`config.mk`:
```
export PLATFORM = ihp-sg13g2
export DESIGN_NAME = io_input_ctrl
export DESIGN_NICKNAME = d
export VERILOG_FILES = /design/src/rtl/io_input_ctrl_pkg.sv /design/src/rtl/io_input_ctrl_debounce_bit.sv /design/src/rtl/io_input_ctrl.sv
export SDC_FILE = /design/constraint.sdc
export NUM_CORES = 1
export LEC_CHECK = 0
export ABC_AREA = 1
export BUFFER_PORTS_ARGS = -buffer_cell sg13g2_buf_4
export CELL_PAD_IN_SITES_DETAIL_PLACEMENT = 0
export CELL_PAD_IN_SITES_GLOBAL_PLACEMENT = 1
export CORE_ASPECT_RATIO = 0.5
export CORE_UTILIZATION = 49
export CTS_CLUSTER_DIAMETER = 40
export DETAILED_ROUTE_END_ITERATION = 8
export GPL_TIMING_DRIVEN = 0
export PLACE_DENSITY_LB_ADDON = 0.25
export REMOVE_ABC_BUFFERS = 1
export SYNTH_ARGS = -nofsm -noshare
export SYNTH_HDL_FRONTEND = slang
export SYNTH_SLANG_ARGS = --single-unit
```
`constraint.sdc`:
```
create_clock -name clk -period 2 [get_ports clk]
set_input_delay 0.4 -clock clk [delete_from_list [all_inputs] [get_ports clk]]
set_output_delay 0.4 -clock clk [all_outputs]
set_load 0.01 [all_outputs]
```
`src/rtl/io_input_ctrl_pkg.sv`:
```
// Shared constants for the memory-mapped input peripheral: register offsets,
// SoC placement, interrupt routing and small bus helpers.
package io_input_ctrl_pkg;

    localparam logic [3:0]  IN_DATA = 4'h0;
    localparam logic [3:0]  IN_PEND = 4'h4;
    localparam logic [3:0]  IN_MASK = 4'h8;
    localparam logic [3:0]  IN_EDGE = 4'hC;

    localparam logic [31:0] IO_INPUT_BASE    = 32'h1000_2000;
    localparam int unsigned IO_INPUT_IRQ_BIT = 3;

    // Word index of each register; only addr[3:2] is decoded.
    typedef enum logic [1:0] {
        REG_DATA = IN_DATA[3:2],
        REG_PEND = IN_PEND[3:2],
        REG_MASK = IN_MASK[3:2],
        REG_EDGE = IN_EDGE[3:2]
    } reg_sel_e;

    function automatic reg_sel_e decode_reg(input logic [3:0] addr);
        return reg_sel_e'(addr[3:2]);
    endfunction

    function automatic logic [31:0] lane_mask(input logic [3:0] sel);
        logic [31:0] m;
        m = '0;
        for (int b = 0; b < 4; b++) begin
            m[8*b +: 8] = {8{sel[b]}};
        end
        return m;
    endfunction

endpackage

```
`src/rtl/io_input_ctrl_debounce_bit.sv`:
```
// One input pin: synchroniser, debounce counter and accepted-level flop.
// rise_o/fall_o pulse in the cycle whose closing edge updates stable_o.
module debounce_bit #(
    parameter int unsigned DEBOUNCE_CYCLES = 250000,
    parameter int unsigned CNT_W           = 18
) (
    input  logic clk,
    input  logic reset,
    input  logic pin_i,
    output logic stable_o,
    output logic rise_o,
    output logic fall_o
);

    localparam logic [CNT_W-1:0] CNT_LAST = CNT_W'(DEBOUNCE_CYCLES - 1);

    logic             meta_q;
    logic             sync_q;
    logic             level_q;
    logic             stable_q;
    logic             stable_d;
    logic [CNT_W-1:0] cnt_q;
    logic [CNT_W-1:0] cnt_d;
    logic             differ;
    logic             accept;

    always_comb begin
        // NOTE: every output of this block gets a default first, so no path can leave one unassigned and infer a latch.
        cnt_d    = '0;
        stable_d = stable_q;
        differ   = (level_q != stable_q);
        accept   = differ && (cnt_q == CNT_LAST);
        if (accept) begin
            stable_d = level_q;
        end else if (differ) begin
            cnt_d = cnt_q + CNT_W'(1);
        end
    end

    // level_q follows the two-flop synchroniser so a new level is seen on
    // DEBOUNCE_CYCLES consecutive edges before it is accepted.
    always_ff @(posedge clk) begin
        if (reset) begin
            // NOTE: the synchroniser is reset too, so a pin held through reset must requalify from scratch.
            meta_q   <= 1'b0;
            sync_q   <= 1'b0;
            level_q  <= 1'b0;
            stable_q <= 1'b0;
            cnt_q    <= '0;
        end else begin
            // NOTE: non-blocking so each flop samples the pre-edge value; blocking would collapse the chain.
            meta_q   <= pin_i;
            sync_q   <= meta_q;
            level_q  <= sync_q;
            stable_q <= stable_d;
            cnt_q    <= cnt_d;
        end
    end

    assign stable_o = stable_q;
    assign rise_o   = accept &  level_q;
    assign fall_o   = accept & ~level_q;

endmodule

```
`src/rtl/io_input_ctrl.sv`:
```
// Memory-mapped debounced input block: DATA/PEND/MASK/EDGE registers on the
// DMEM-style bus and a registered level interrupt to the core.
module io_input_ctrl
    import io_input_ctrl_pkg::*;
#(
    parameter int unsigned N_IN            = 16,
    parameter int unsigned DEBOUNCE_CYCLES = 250000,
    parameter int unsigned CNT_W           = 18
) (
    input  logic            clk,
    input  logic            reset,
    input  logic [N_IN-1:0] i_pins,
    input  logic [3:0]      i_addr,
    input  logic            i_we,
    input  logic [3:0]      i_sel,
    input  logic [31:0]     i_wdata,
    output logic [31:0]     o_rdata,
    output logic            o_int
);

    logic [N_IN-1:0] stable_w;
    logic [N_IN-1:0] rise_w;
    logic [N_IN-1:0] fall_w;

    for (genvar i = 0; i < N_IN; i++) begin : g_in
        debounce_bit #(
            .DEBOUNCE_CYCLES (DEBOUNCE_CYCLES),
            .CNT_W           (CNT_W)
        ) u_debounce (
            .clk      (clk),
            .reset    (reset),
            .pin_i    (i_pins[i]),
            .stable_o (stable_w[i]),
            .rise_o   (rise_w[i]),
            .fall_o   (fall_w[i])
        );
    end

    logic [N_IN-1:0] pend_q,    pend_d;
    logic [N_IN-1:0] mask_q,    mask_d;
    logic [N_IN-1:0] rise_en_q, rise_en_d;
    logic [N_IN-1:0] fall_en_q, fall_en_d;
    logic            int_q,     int_d;

    reg_sel_e        reg_sel;
    logic [31:0]     bmask;
    logic            wr_pend;
    logic            wr_mask;
    logic            wr_edge;
    logic [N_IN-1:0] pend_clr;
    logic [N_IN-1:0] pend_set;

    always_comb begin
        reg_sel   = decode_reg(i_addr);
        bmask     = lane_mask(i_sel);
        wr_pend   = i_we && (reg_sel == REG_PEND);
        wr_mask   = i_we && (reg_sel == REG_MASK);
        wr_edge   = i_we && (reg_sel == REG_EDGE);
        mask_d    = mask_q;
        rise_en_d = rise_en_q;
        fall_en_d = fall_en_q;
        pend_clr  = '0;
        for (int i = 0; i < N_IN; i++) begin
            if (wr_mask && bmask[i])    mask_d[i]    = i_wdata[i];
            if (wr_edge && bmask[i])    rise_en_d[i] = i_wdata[i];
            if (wr_edge && bmask[16+i]) fall_en_d[i] = i_wdata[16+i];
            if (wr_pend && bmask[i])    pend_clr[i]  = i_wdata[i];
        end
        // A qualified edge in the same cycle as a W1C clear keeps the bit set.
        pend_set = (rise_w & rise_en_q) | (fall_w & fall_en_q);
        pend_d   = (pend_q & ~pend_clr) | pend_set;
        int_d    = |(pend_q & mask_q);
    end

    always_ff @(posedge clk) begin
        if (reset) begin
            pend_q    <= '0;
            mask_q    <= '0;
            rise_en_q <= '0;
            fall_en_q <= '0;
            int_q     <= 1'b0;
        end else begin
            pend_q    <= pend_d;
            mask_q    <= mask_d;
            rise_en_q <= rise_en_d;
            fall_en_q <= fall_en_d;
            int_q     <= int_d;
        end
    end

    always_comb begin
        o_rdata = '0;
        case (reg_sel)
            REG_DATA: o_rdata[N_IN-1:0] = stable_w;
            REG_PEND: o_rdata[N_IN-1:0] = pend_q;
            REG_MASK: o_rdata[N_IN-1:0] = mask_q;
            REG_EDGE: begin
                o_rdata[N_IN-1:0]  = rise_en_q;
                o_rdata[16 +: N_IN] = fall_en_q;
            end
            default:  o_rdata = '0;
        endcase
    end

    assign o_int = int_q;

endmodule

```
`ihp-sg13g2_excerpts/config.mk`:
```
# From ihp-sg13g2/config.mk (excerpt)
# The design's config.mk overrides what is set with ?=.
export DONT_USE_CELLS += \
sg13g2_lgcp_1 \
sg13g2_sighold \
sg13g2_slgcp_1 \
sg13g2_dfrbp_2
export IO_PLACER_V ?= Metal2
export IO_PLACER_H ?= Metal3
export CORE_MARGIN ?= 17.5
export PLACE_DENSITY ?= 0.65
export MIN_ROUTING_LAYER    ?= Metal2
export MAX_ROUTING_LAYER    ?= Metal5
```
`ihp-sg13g2_excerpts/tech.lef`:
```
# From ihp-sg13g2/lef/sg13g2_tech.lef (excerpt)
LAYER Metal2
  TYPE ROUTING ;
  DIRECTION VERTICAL ;
  PITCH 0.48 ;
  WIDTH 0.20 ;
END Metal2
LAYER Metal3
  TYPE ROUTING ;
  DIRECTION HORIZONTAL ;
  PITCH 0.42 ;
  WIDTH 0.20 ;
END Metal3
LAYER Metal4
  TYPE ROUTING ;
  DIRECTION VERTICAL ;
  PITCH 0.48 ;
  WIDTH 0.20 ;
END Metal4
LAYER Metal5
  TYPE ROUTING ;
  DIRECTION HORIZONTAL ;
  PITCH 0.42 ;
  WIDTH 0.20 ;
END Metal5
# From ihp-sg13g2/lef/sg13g2_stdcell.lef (excerpt)
SITE CoreSite
  CLASS CORE ;
  SIZE 0.48 BY 3.78 ;
END CoreSite
```
`ihp-sg13g2_excerpts/setRC.tcl`:
```
# From ihp-sg13g2/setRC.tcl (excerpt)
# kohm/um and pF/um, for estimates until the routed wires are extracted.
set_layer_rc -layer Metal2 -resistance 2.53519E-03 -capacitance 1.69121E-04
set_layer_rc -layer Metal3 -resistance 1.54329E-03 -capacitance 1.82832E-04
set_layer_rc -layer Metal4 -resistance 6.31424E-04 -capacitance 1.66454E-04
set_layer_rc -layer Metal5 -resistance 6.84051E-04 -capacitance 8.57431E-05
set_wire_rc -signal -resistance 2.07259E-03 -capacitance 1.73072E-04
set_wire_rc -clock -resistance 2.48603E-03 -capacitance 1.44812E-04
```
`ihp-sg13g2_excerpts/cells.lib`:
```
/* An excerpt, not the whole library; the values are those that the flow read. Cells: for some kinds
   of gate, the type with the most instances after synthesis. Some cells of the worst setup path
   after synthesis are included. Delay tables are given for some arcs of that path, cut to the rows
   and columns near its slews and loads. The other tables are samples, cut to their first index
   points. Other cells, attributes and tables are omitted. */
/* ihp-sg13g2/lib/sg13g2_stdcell_typ_1p20V_25C.lib */
library (sg13g2_stdcell_typ_1p20V_25C) {
  delay_model : table_lookup;
  capacitive_load_unit (1,pf);
  leakage_power_unit : "1pW";
  time_unit : "1ns";
  voltage_unit : "1V";
  nom_temperature : 25;
  nom_voltage : 1.2;
  operating_conditions (sg13g2_stdcell_typ_1p20V_25C) {
    process : 1;
    temperature : 25;
    voltage : 1.2;
  }
  lu_table_template (TIMING_DELAY_7x7ds1) {
    variable_1 : input_net_transition;
    variable_2 : total_output_net_capacitance;
  }
  power_lut_template (passive_POWER_7x1ds1) {
    variable_1 : input_transition_time;
  }
  cell (sg13g2_buf_4) {
    area : 14.5152;
    pin (X) {
      direction : "output";
      function : "A";
      timing () {
        related_pin : "A";
        timing_sense : positive_unate;
        timing_type : combinational;
        cell_fall (TIMING_DELAY_7x7ds1) {
          index_1 ("0.0186, 0.0966");
          index_2 ("0.001, 0.0936");
          values ( \
            "0.0624446, 0.126646", \
            "0.0998451, 0.165055" \
          );
        }
      }
    }
    pin (A) {
      direction : "input";
      capacitance : 0.00370215;
      rise_capacitance : 0.0038592;
      fall_capacitance : 0.00354511;
    }
  }
  cell (sg13g2_dfrbpq_1) {
    area : 48.9888;
    cell_leakage_power : 510.516;
    pin (Q) {
      direction : "output";
      function : "IQ";
      timing () {
        related_pin : "CLK";
        timing_sense : non_unate;
        timing_type : rising_edge;
        cell_rise (TIMING_DELAY_7x7ds1) {
          index_1 ("0.0186, 0.0966, 0.174");
          index_2 ("0.001, 0.0234, 0.039");
          values ( \
            "0.156312, 0.221556, 0.264872", \
            "0.193883, 0.259702, 0.303134", \
            "0.219552, 0.28525, 0.328671" \
          );
        }
      }
    }
    pin (CLK) {
      direction : "input";
      capacitance : 0.00276968;
      rise_capacitance : 0.00296935;
      fall_capacitance : 0.00253673;
      internal_power () {
        rise_power (passive_POWER_7x1ds1) {
          index_1 ("0.0186, 0.0966");
          values ( \
            "0.0110468, 0.0106605" \
          );
        }
      }
    }
    pin (D) {
      direction : "input";
      capacitance : 0.00141962;
      rise_capacitance : 0.00140953;
      fall_capacitance : 0.00142972;
    }
    pin (RESET_B) {
      direction : "input";
      capacitance : 0.00508666;
      rise_capacitance : 0.00509659;
      fall_capacitance : 0.00507838;
    }
    ff (IQ,IQN) {
      clear : "RESET_B'";
      clocked_on : "CLK";
      next_state : "D";
    }
  }
  cell (sg13g2_inv_1) {
    area : 5.4432;
    cell_leakage_power : 63.0032;
    pin (Y) {
      direction : "output";
      function : "!(A)";
    }
    pin (A) {
      direction : "input";
      capacitance : 0.00286745;
      rise_capacitance : 0.0029192;
      fall_capacitance : 0.00281571;
    }
  }
  cell (sg13g2_nand3_1) {
    area : 9.072;
    pin (Y) {
      direction : "output";
      function : "!(A*B*C)";
      timing () {
        related_pin : "A";
        timing_sense : negative_unate;
        timing_type : combinational;
        cell_fall (TIMING_DELAY_7x7ds1) {
          index_1 ("0.0186, 0.0966, 0.174");
          index_2 ("0.001, 0.0234");
          values ( \
            "0.0439296, 0.180243", \
            "0.0694206, 0.217081", \
            "0.0856332, 0.252329" \
          );
        }
      }
    }
    pin (A) {
      direction : "input";
      capacitance : 0.00287977;
      rise_capacitance : 0.00291574;
      fall_capacitance : 0.0028438;
    }
    pin (B) {
      direction : "input";
      capacitance : 0.00300949;
      rise_capacitance : 0.00311491;
      fall_capacitance : 0.00290407;
    }
    pin (C) {
      direction : "input";
      capacitance : 0.00297917;
      rise_capacitance : 0.00310025;
      fall_capacitance : 0.00285809;
    }
  }
  cell (sg13g2_nor2_1) {
    area : 7.2576;
    cell_leakage_power : 82.9235;
    pin (Y) {
      direction : "output";
      function : "!(A+B)";
    }
    pin (A) {
      direction : "input";
      capacitance : 0.00304068;
      rise_capacitance : 0.00301218;
      fall_capacitance : 0.00306918;
    }
    pin (B) {
      direction : "input";
      capacitance : 0.00291906;
      rise_capacitance : 0.00299277;
      fall_capacitance : 0.00284534;
    }
  }
  cell (sg13g2_nor3_2) {
    area : 16.3296;
    pin (Y) {
      direction : "output";
      function : "!(A+B+C)";
      timing () {
        related_pin : "C";
        timing_sense : negative_unate;
        timing_type : combinational;
        cell_rise (TIMING_DELAY_7x7ds1) {
          index_1 ("0.0186, 0.0966, 0.174");
          index_2 ("0.001, 0.0468");
          values ( \
            "0.0462979, 0.253526", \
            "0.0695274, 0.282839", \
            "0.0837911, 0.313448" \
          );
        }
      }
    }
    pin (A) {
      direction : "input";
      capacitance : 0.00575969;
      rise_capacitance : 0.00569391;
      fall_capacitance : 0.00582547;
    }
    pin (B) {
      direction : "input";
      capacitance : 0.0057518;
      rise_capacitance : 0.00575015;
      fall_capacitance : 0.00575344;
    }
    pin (C) {
      direction : "input";
      capacitance : 0.00557185;
      rise_capacitance : 0.00574315;
      fall_capacitance : 0.00540054;
    }
  }
}
```
* Use of the excerpt's cells after synthesis
** Cells by type
- dfrbpq_1 :: number 417, total area 20428.3 µm²
- nor2_1 :: number 358, total area 2598.2 µm²
- inv_1 :: number 328, total area 1785.4 µm²
- nand3_1 :: number 34, total area 308.4 µm²
- nor3_2 :: number 14, total area 228.6 µm²
- buf_4 :: number 2, total area 29.0 µm²
- types not in the excerpt (27) :: number 1045, total area 9680.5 µm²
- total :: number 2198, total area 35058.5 µm²

* Cell delays on the worst setup path before layout
OpenSTA, ideal clock, no wires.
** Launch
- Kind :: register -> register
- Launch clock arrival :: 0.0000 ns
** Arcs
- dfrbpq_1 :: arc CLK -> Q, edges rise -> rise, input transition 0.0000 ns, load 0.0119 pF, cell delay 0.1789 ns
- nand3_1 :: arc A -> Y, edges rise -> fall, input transition 0.0589 ns, load 0.0036 pF, cell delay 0.0732 ns
- buf_4 :: arc A -> X, edges fall -> fall, input transition 0.0608 ns, load 0.0141 pF, cell delay 0.0918 ns
- nor3_2 :: arc C -> Y, edges fall -> rise, input transition 0.0273 ns, load 0.0118 pF, cell delay 0.0979 ns
- nand4_1 :: arc A -> Y, edges rise -> fall, input transition 0.1101 ns, load 0.0111 pF, cell delay 0.1713 ns
- nor3_2 :: arc C -> Y, edges fall -> rise, input transition 0.1643 ns, load 0.0118 pF, cell delay 0.1356 ns
- nand4_1 :: arc A -> Y, edges rise -> fall, input transition 0.1284 ns, load 0.0111 pF, cell delay 0.1772 ns
- nor3_2 :: arc C -> Y, edges fall -> rise, input transition 0.1669 ns, load 0.0149 pF, cell delay 0.1517 ns
- nand3_1 :: arc A -> Y, edges rise -> fall, input transition 0.1464 ns, load 0.0084 pF, cell delay 0.1324 ns
- nand2b_2 :: arc B -> Y, edges fall -> rise, input transition 0.1109 ns, load 0.0027 pF, cell delay 0.0439 ns
- nor2b_2 :: arc B_N -> Y, edges rise -> rise, input transition 0.0340 ns, load 0.0014 pF, cell delay 0.0872 ns
** End of the path
- Arrival :: 1.3414 ns
- Required time :: 1.8811 ns
- Path slack :: 0.5397 ns

==> flow_summary.yaml <==
outcome:
  status: "finished, violations left"
  failed_checks: "max-fanout violations"
finish:
  layout_common_cells: "dfrbpq_1, tiehi, nor2_1"
  syn2layout_area_growth_pct: 23.8
  drive_gt1_share_pct: 12.2
  fin_nets: 2839
  nFillCells: 3583
  multiInputGateArea_um2: 12200
  seqCellArea_um2: 20400
  final_cell_count_no_fill: 2816
  stdcell_area_um2: 43400
  final_util_pct: 62.0
  n_antenna_cell: 0
synthesis:
  syn_area_um2: 35100
  syn_area_per_cell_um2: 16.0
  synth-seq-cells: 417
  ys_types: 33
  postSynthCellCount: 2198
  yosys_warnings: 1
  synth_flop_cell: "dfrbpq_1"
  seq_area_frac_synth_pct: 58.3
clocking:
  cts_tree: "built"
  clkTransAtPathRegs_ns: 0.02
  clk_latency_ns: 0.32
  ctsLongestPathBuffers: 3
  cts_num_sinks: 417
  postCtsHoldBufs: 0
  cts_buffers: 79
  cts_setup_buffers: 0
  cts-root-buf: "buf_16"
  h-tree-depth: 4
detailed_routing:
  dr_wl_metal3_um: 23100
  route.detailed.drc: 0
  vias: 14400
  firstDrtPassIters: 5
  wl_metal4_um: 800
  vias_per_cell: 5.10
  antenna_left: 0
  drt-metal2-wl_um: 30800
  routedWlPerCell_um: 19.4
  drtIter0Drc: 508
  wl_um: 54700
timing:
  fin_crit_ns: 1.82
  drv_slew: 0
  layout_setup_ws_ns: 0.178
  rsz0062_at_grt: "no"
  worst_pin_slew_ns: 0.537
  hold_viol: 0
  setup_viol: 0
  fmax_mhz: 549
  slew_headroom_pct: 78.6
  period_share_pct: 91.1
  skew_ns: 0.0174
  drv_fanout: 1
setup_path:
  reg2regPathDepth: 9
  cp.arrival_ns: 2.02
  r2r_end: "g_in[8].u_debounce.cnt_q[17]$_SDFF_PP0_"
  reg2reg_setup_slack_ns: 0.23
  cp-end-kind: "flop"
  cp_max_fo: 8
  path_class: "input port to flop"
  cp.required_ns: 2.20
  r2r_start: "g_in[8].u_debounce.cnt_q[0]$_SDFF_PP0_"
  critPathLaunchType: "input port"
die:
  die_width_um: 413
  rows: 49
  die_h_um: 224
  core_area_um2: 70000
  ios: 92
  start_util_pct: 50.1
  nWellTaps: 0
  die_area_um2: 92600
global_route:
  grt_usage_pct: 7.78
  overflow: 0
  antenna_found_initial: 0
  grtUsagemetal3_pct: 12.5
  grt_util_metal4_pct: 0.0136
  grt_most_used_layer: "Metal2"
  grt_pass1_vias: 15000
  grt_max_degree: 17
  gr-usage-metal2_pct: 19.3
  grt_pass1_wl_um: 89900
place:
  dp_cells: 2701
  placed_area_um2: 39300
  dp_hpwl_um: 40900
  port_buffers: 89
  gp_congestion: 0.438
  dp_slack_ns: -0.612
hold_path:
  min_from: "i_pins[12]"
  min_path_cells: 2
  hp-class: "input port to flop"
  hold_end: "g_in[12].u_debounce.meta_q$_SDFF_PP0_"
power_and_ir_drop:
  power.static_leakage_nw: 1890
  vdd_ir_drop_max_uv: 7100
  total_power_mw: 20.8
  p_per_area_nw_per_um2: 479
job:
  drv_cap: 0
-- cell type report --
type	instances	share of cell area [%]
repair buffers	173	4.44
clock buffers	87	8.84
inverters	332	4.19
flip-flops and latches	417	47.1
multi-input cells	1360	28.0
tie cells	417	6.97
clock inverters	30	0.481
-- worst max-delay path by stage --
stage,cells past startpoint,start,to,slack [ns]
final,12,reset,g_in[12].u_debounce.cnt_q[17]$_SDFF_PP0_,0.18
after global routing,12,reset,g_in[5].u_debounce.cnt_q[10]$_SDFF_PP0_,0.01
after CTS,9,i_addr[3],o_rdata[1],0.005
after detailed placement,13,reset,g_in[5].u_debounce.cnt_q[10]$_SDFF_PP0_,-0.61
after global placement,5,reset,g_in[0].u_debounce.cnt_q[17]$_SDFF_PP0_,-1.97
after floorplan,4,reset,g_in[0].u_debounce.cnt_q[17]$_SDFF_PP0_,-0.12
-- what timing repair did --
action | 4_1_cts | 5_1_grt
pin swaps | 0 | 0
resized for setup | 7 | 6
setup endpoints to repair | 43 | 23
-- stage by stage --
step	setup TNS, ns	hold WS, ns
floorplan	-0.753	0.243
CTS	0	0.175
global placement	-246.19	0.248
global route	0	0.139
detailed placement	-36.10	0.248
finish	0	0.228
-- metal layers --
metal	part of all wire [%]	up-vias
Metal1	-	8173
Metal2	56	6073
Metal3	42	129
Metal4	1.5	0
Metal5	0	-
-- critical path, cell delays in order --
cell	delay (ns)
buf_4	0.06
buf_2	0.16
buf_2	0.16
inv_1	0.04
buf_1	0.15
buf_1	0.23
and2_1	0.14
nand2_1	0.11
buf_1	0.18
buf_1	0.18
a21o_1	0.14
a21oi_1	0.06
-- state kept, by name, summed over array words and instances, names as in the netlist --
name and flops:
rise_en_q 16, g_in.u_debounce.level_q 16, pend_q 16, g_in.u_debounce.meta_q 16
g_in.u_debounce.sync_q 16, g_in.u_debounce.stable_o 16, g_in.u_debounce.cnt_q 288, o_int 1
fall_en_q 16, mask_q 16
-- power breakdown --
part,total (mW),internal [mW],switching (mW)
clock,9.01,6.20,2.81
sequential,11.4,11.4,0.0241
combinational,0.380,0.126,0.253
total,20.8,17.7,3.09
-- cell usage after synthesis (4+ instances only) --
cell	instances	area share (%)
nor2_1	358	7.4
nor3_1	264	6.8
buf_1	86	1.8
o21ai_1	107	2.8
and2_1	5	0.13
nor2b_2	45	1.6
and3_1	4	0.14
nor3_2	14	0.65
xor2_1	16	0.66
nor4_1	24	0.75
a221oi_1	4	0.17
nand3_1	34	0.88
nand4_1	39	1.2
nor2_2	21	0.65
nand2_2	49	1.5
nand2_1	168	3.5
a21oi_1	91	2.4
dfrbpq_1	417	58
inv_1	328	5.1
nor2b_1	70	1.8
a22oi_1	31	0.96
-- cells by family after synthesis --
group | after synthesis | share of synthesized area [%]
DFF | 417 | 58.3
buffers and inverters | 420 | 7.05
and+or+nand+nor | 1107 | 27.6
other | 1 | 0.0207
AOI/OAI and AO/OA | 236 | 6.36
xor gates and xnor gates | 17 | 0.704
No activity file was read; power rests on OpenSTA's default activity.
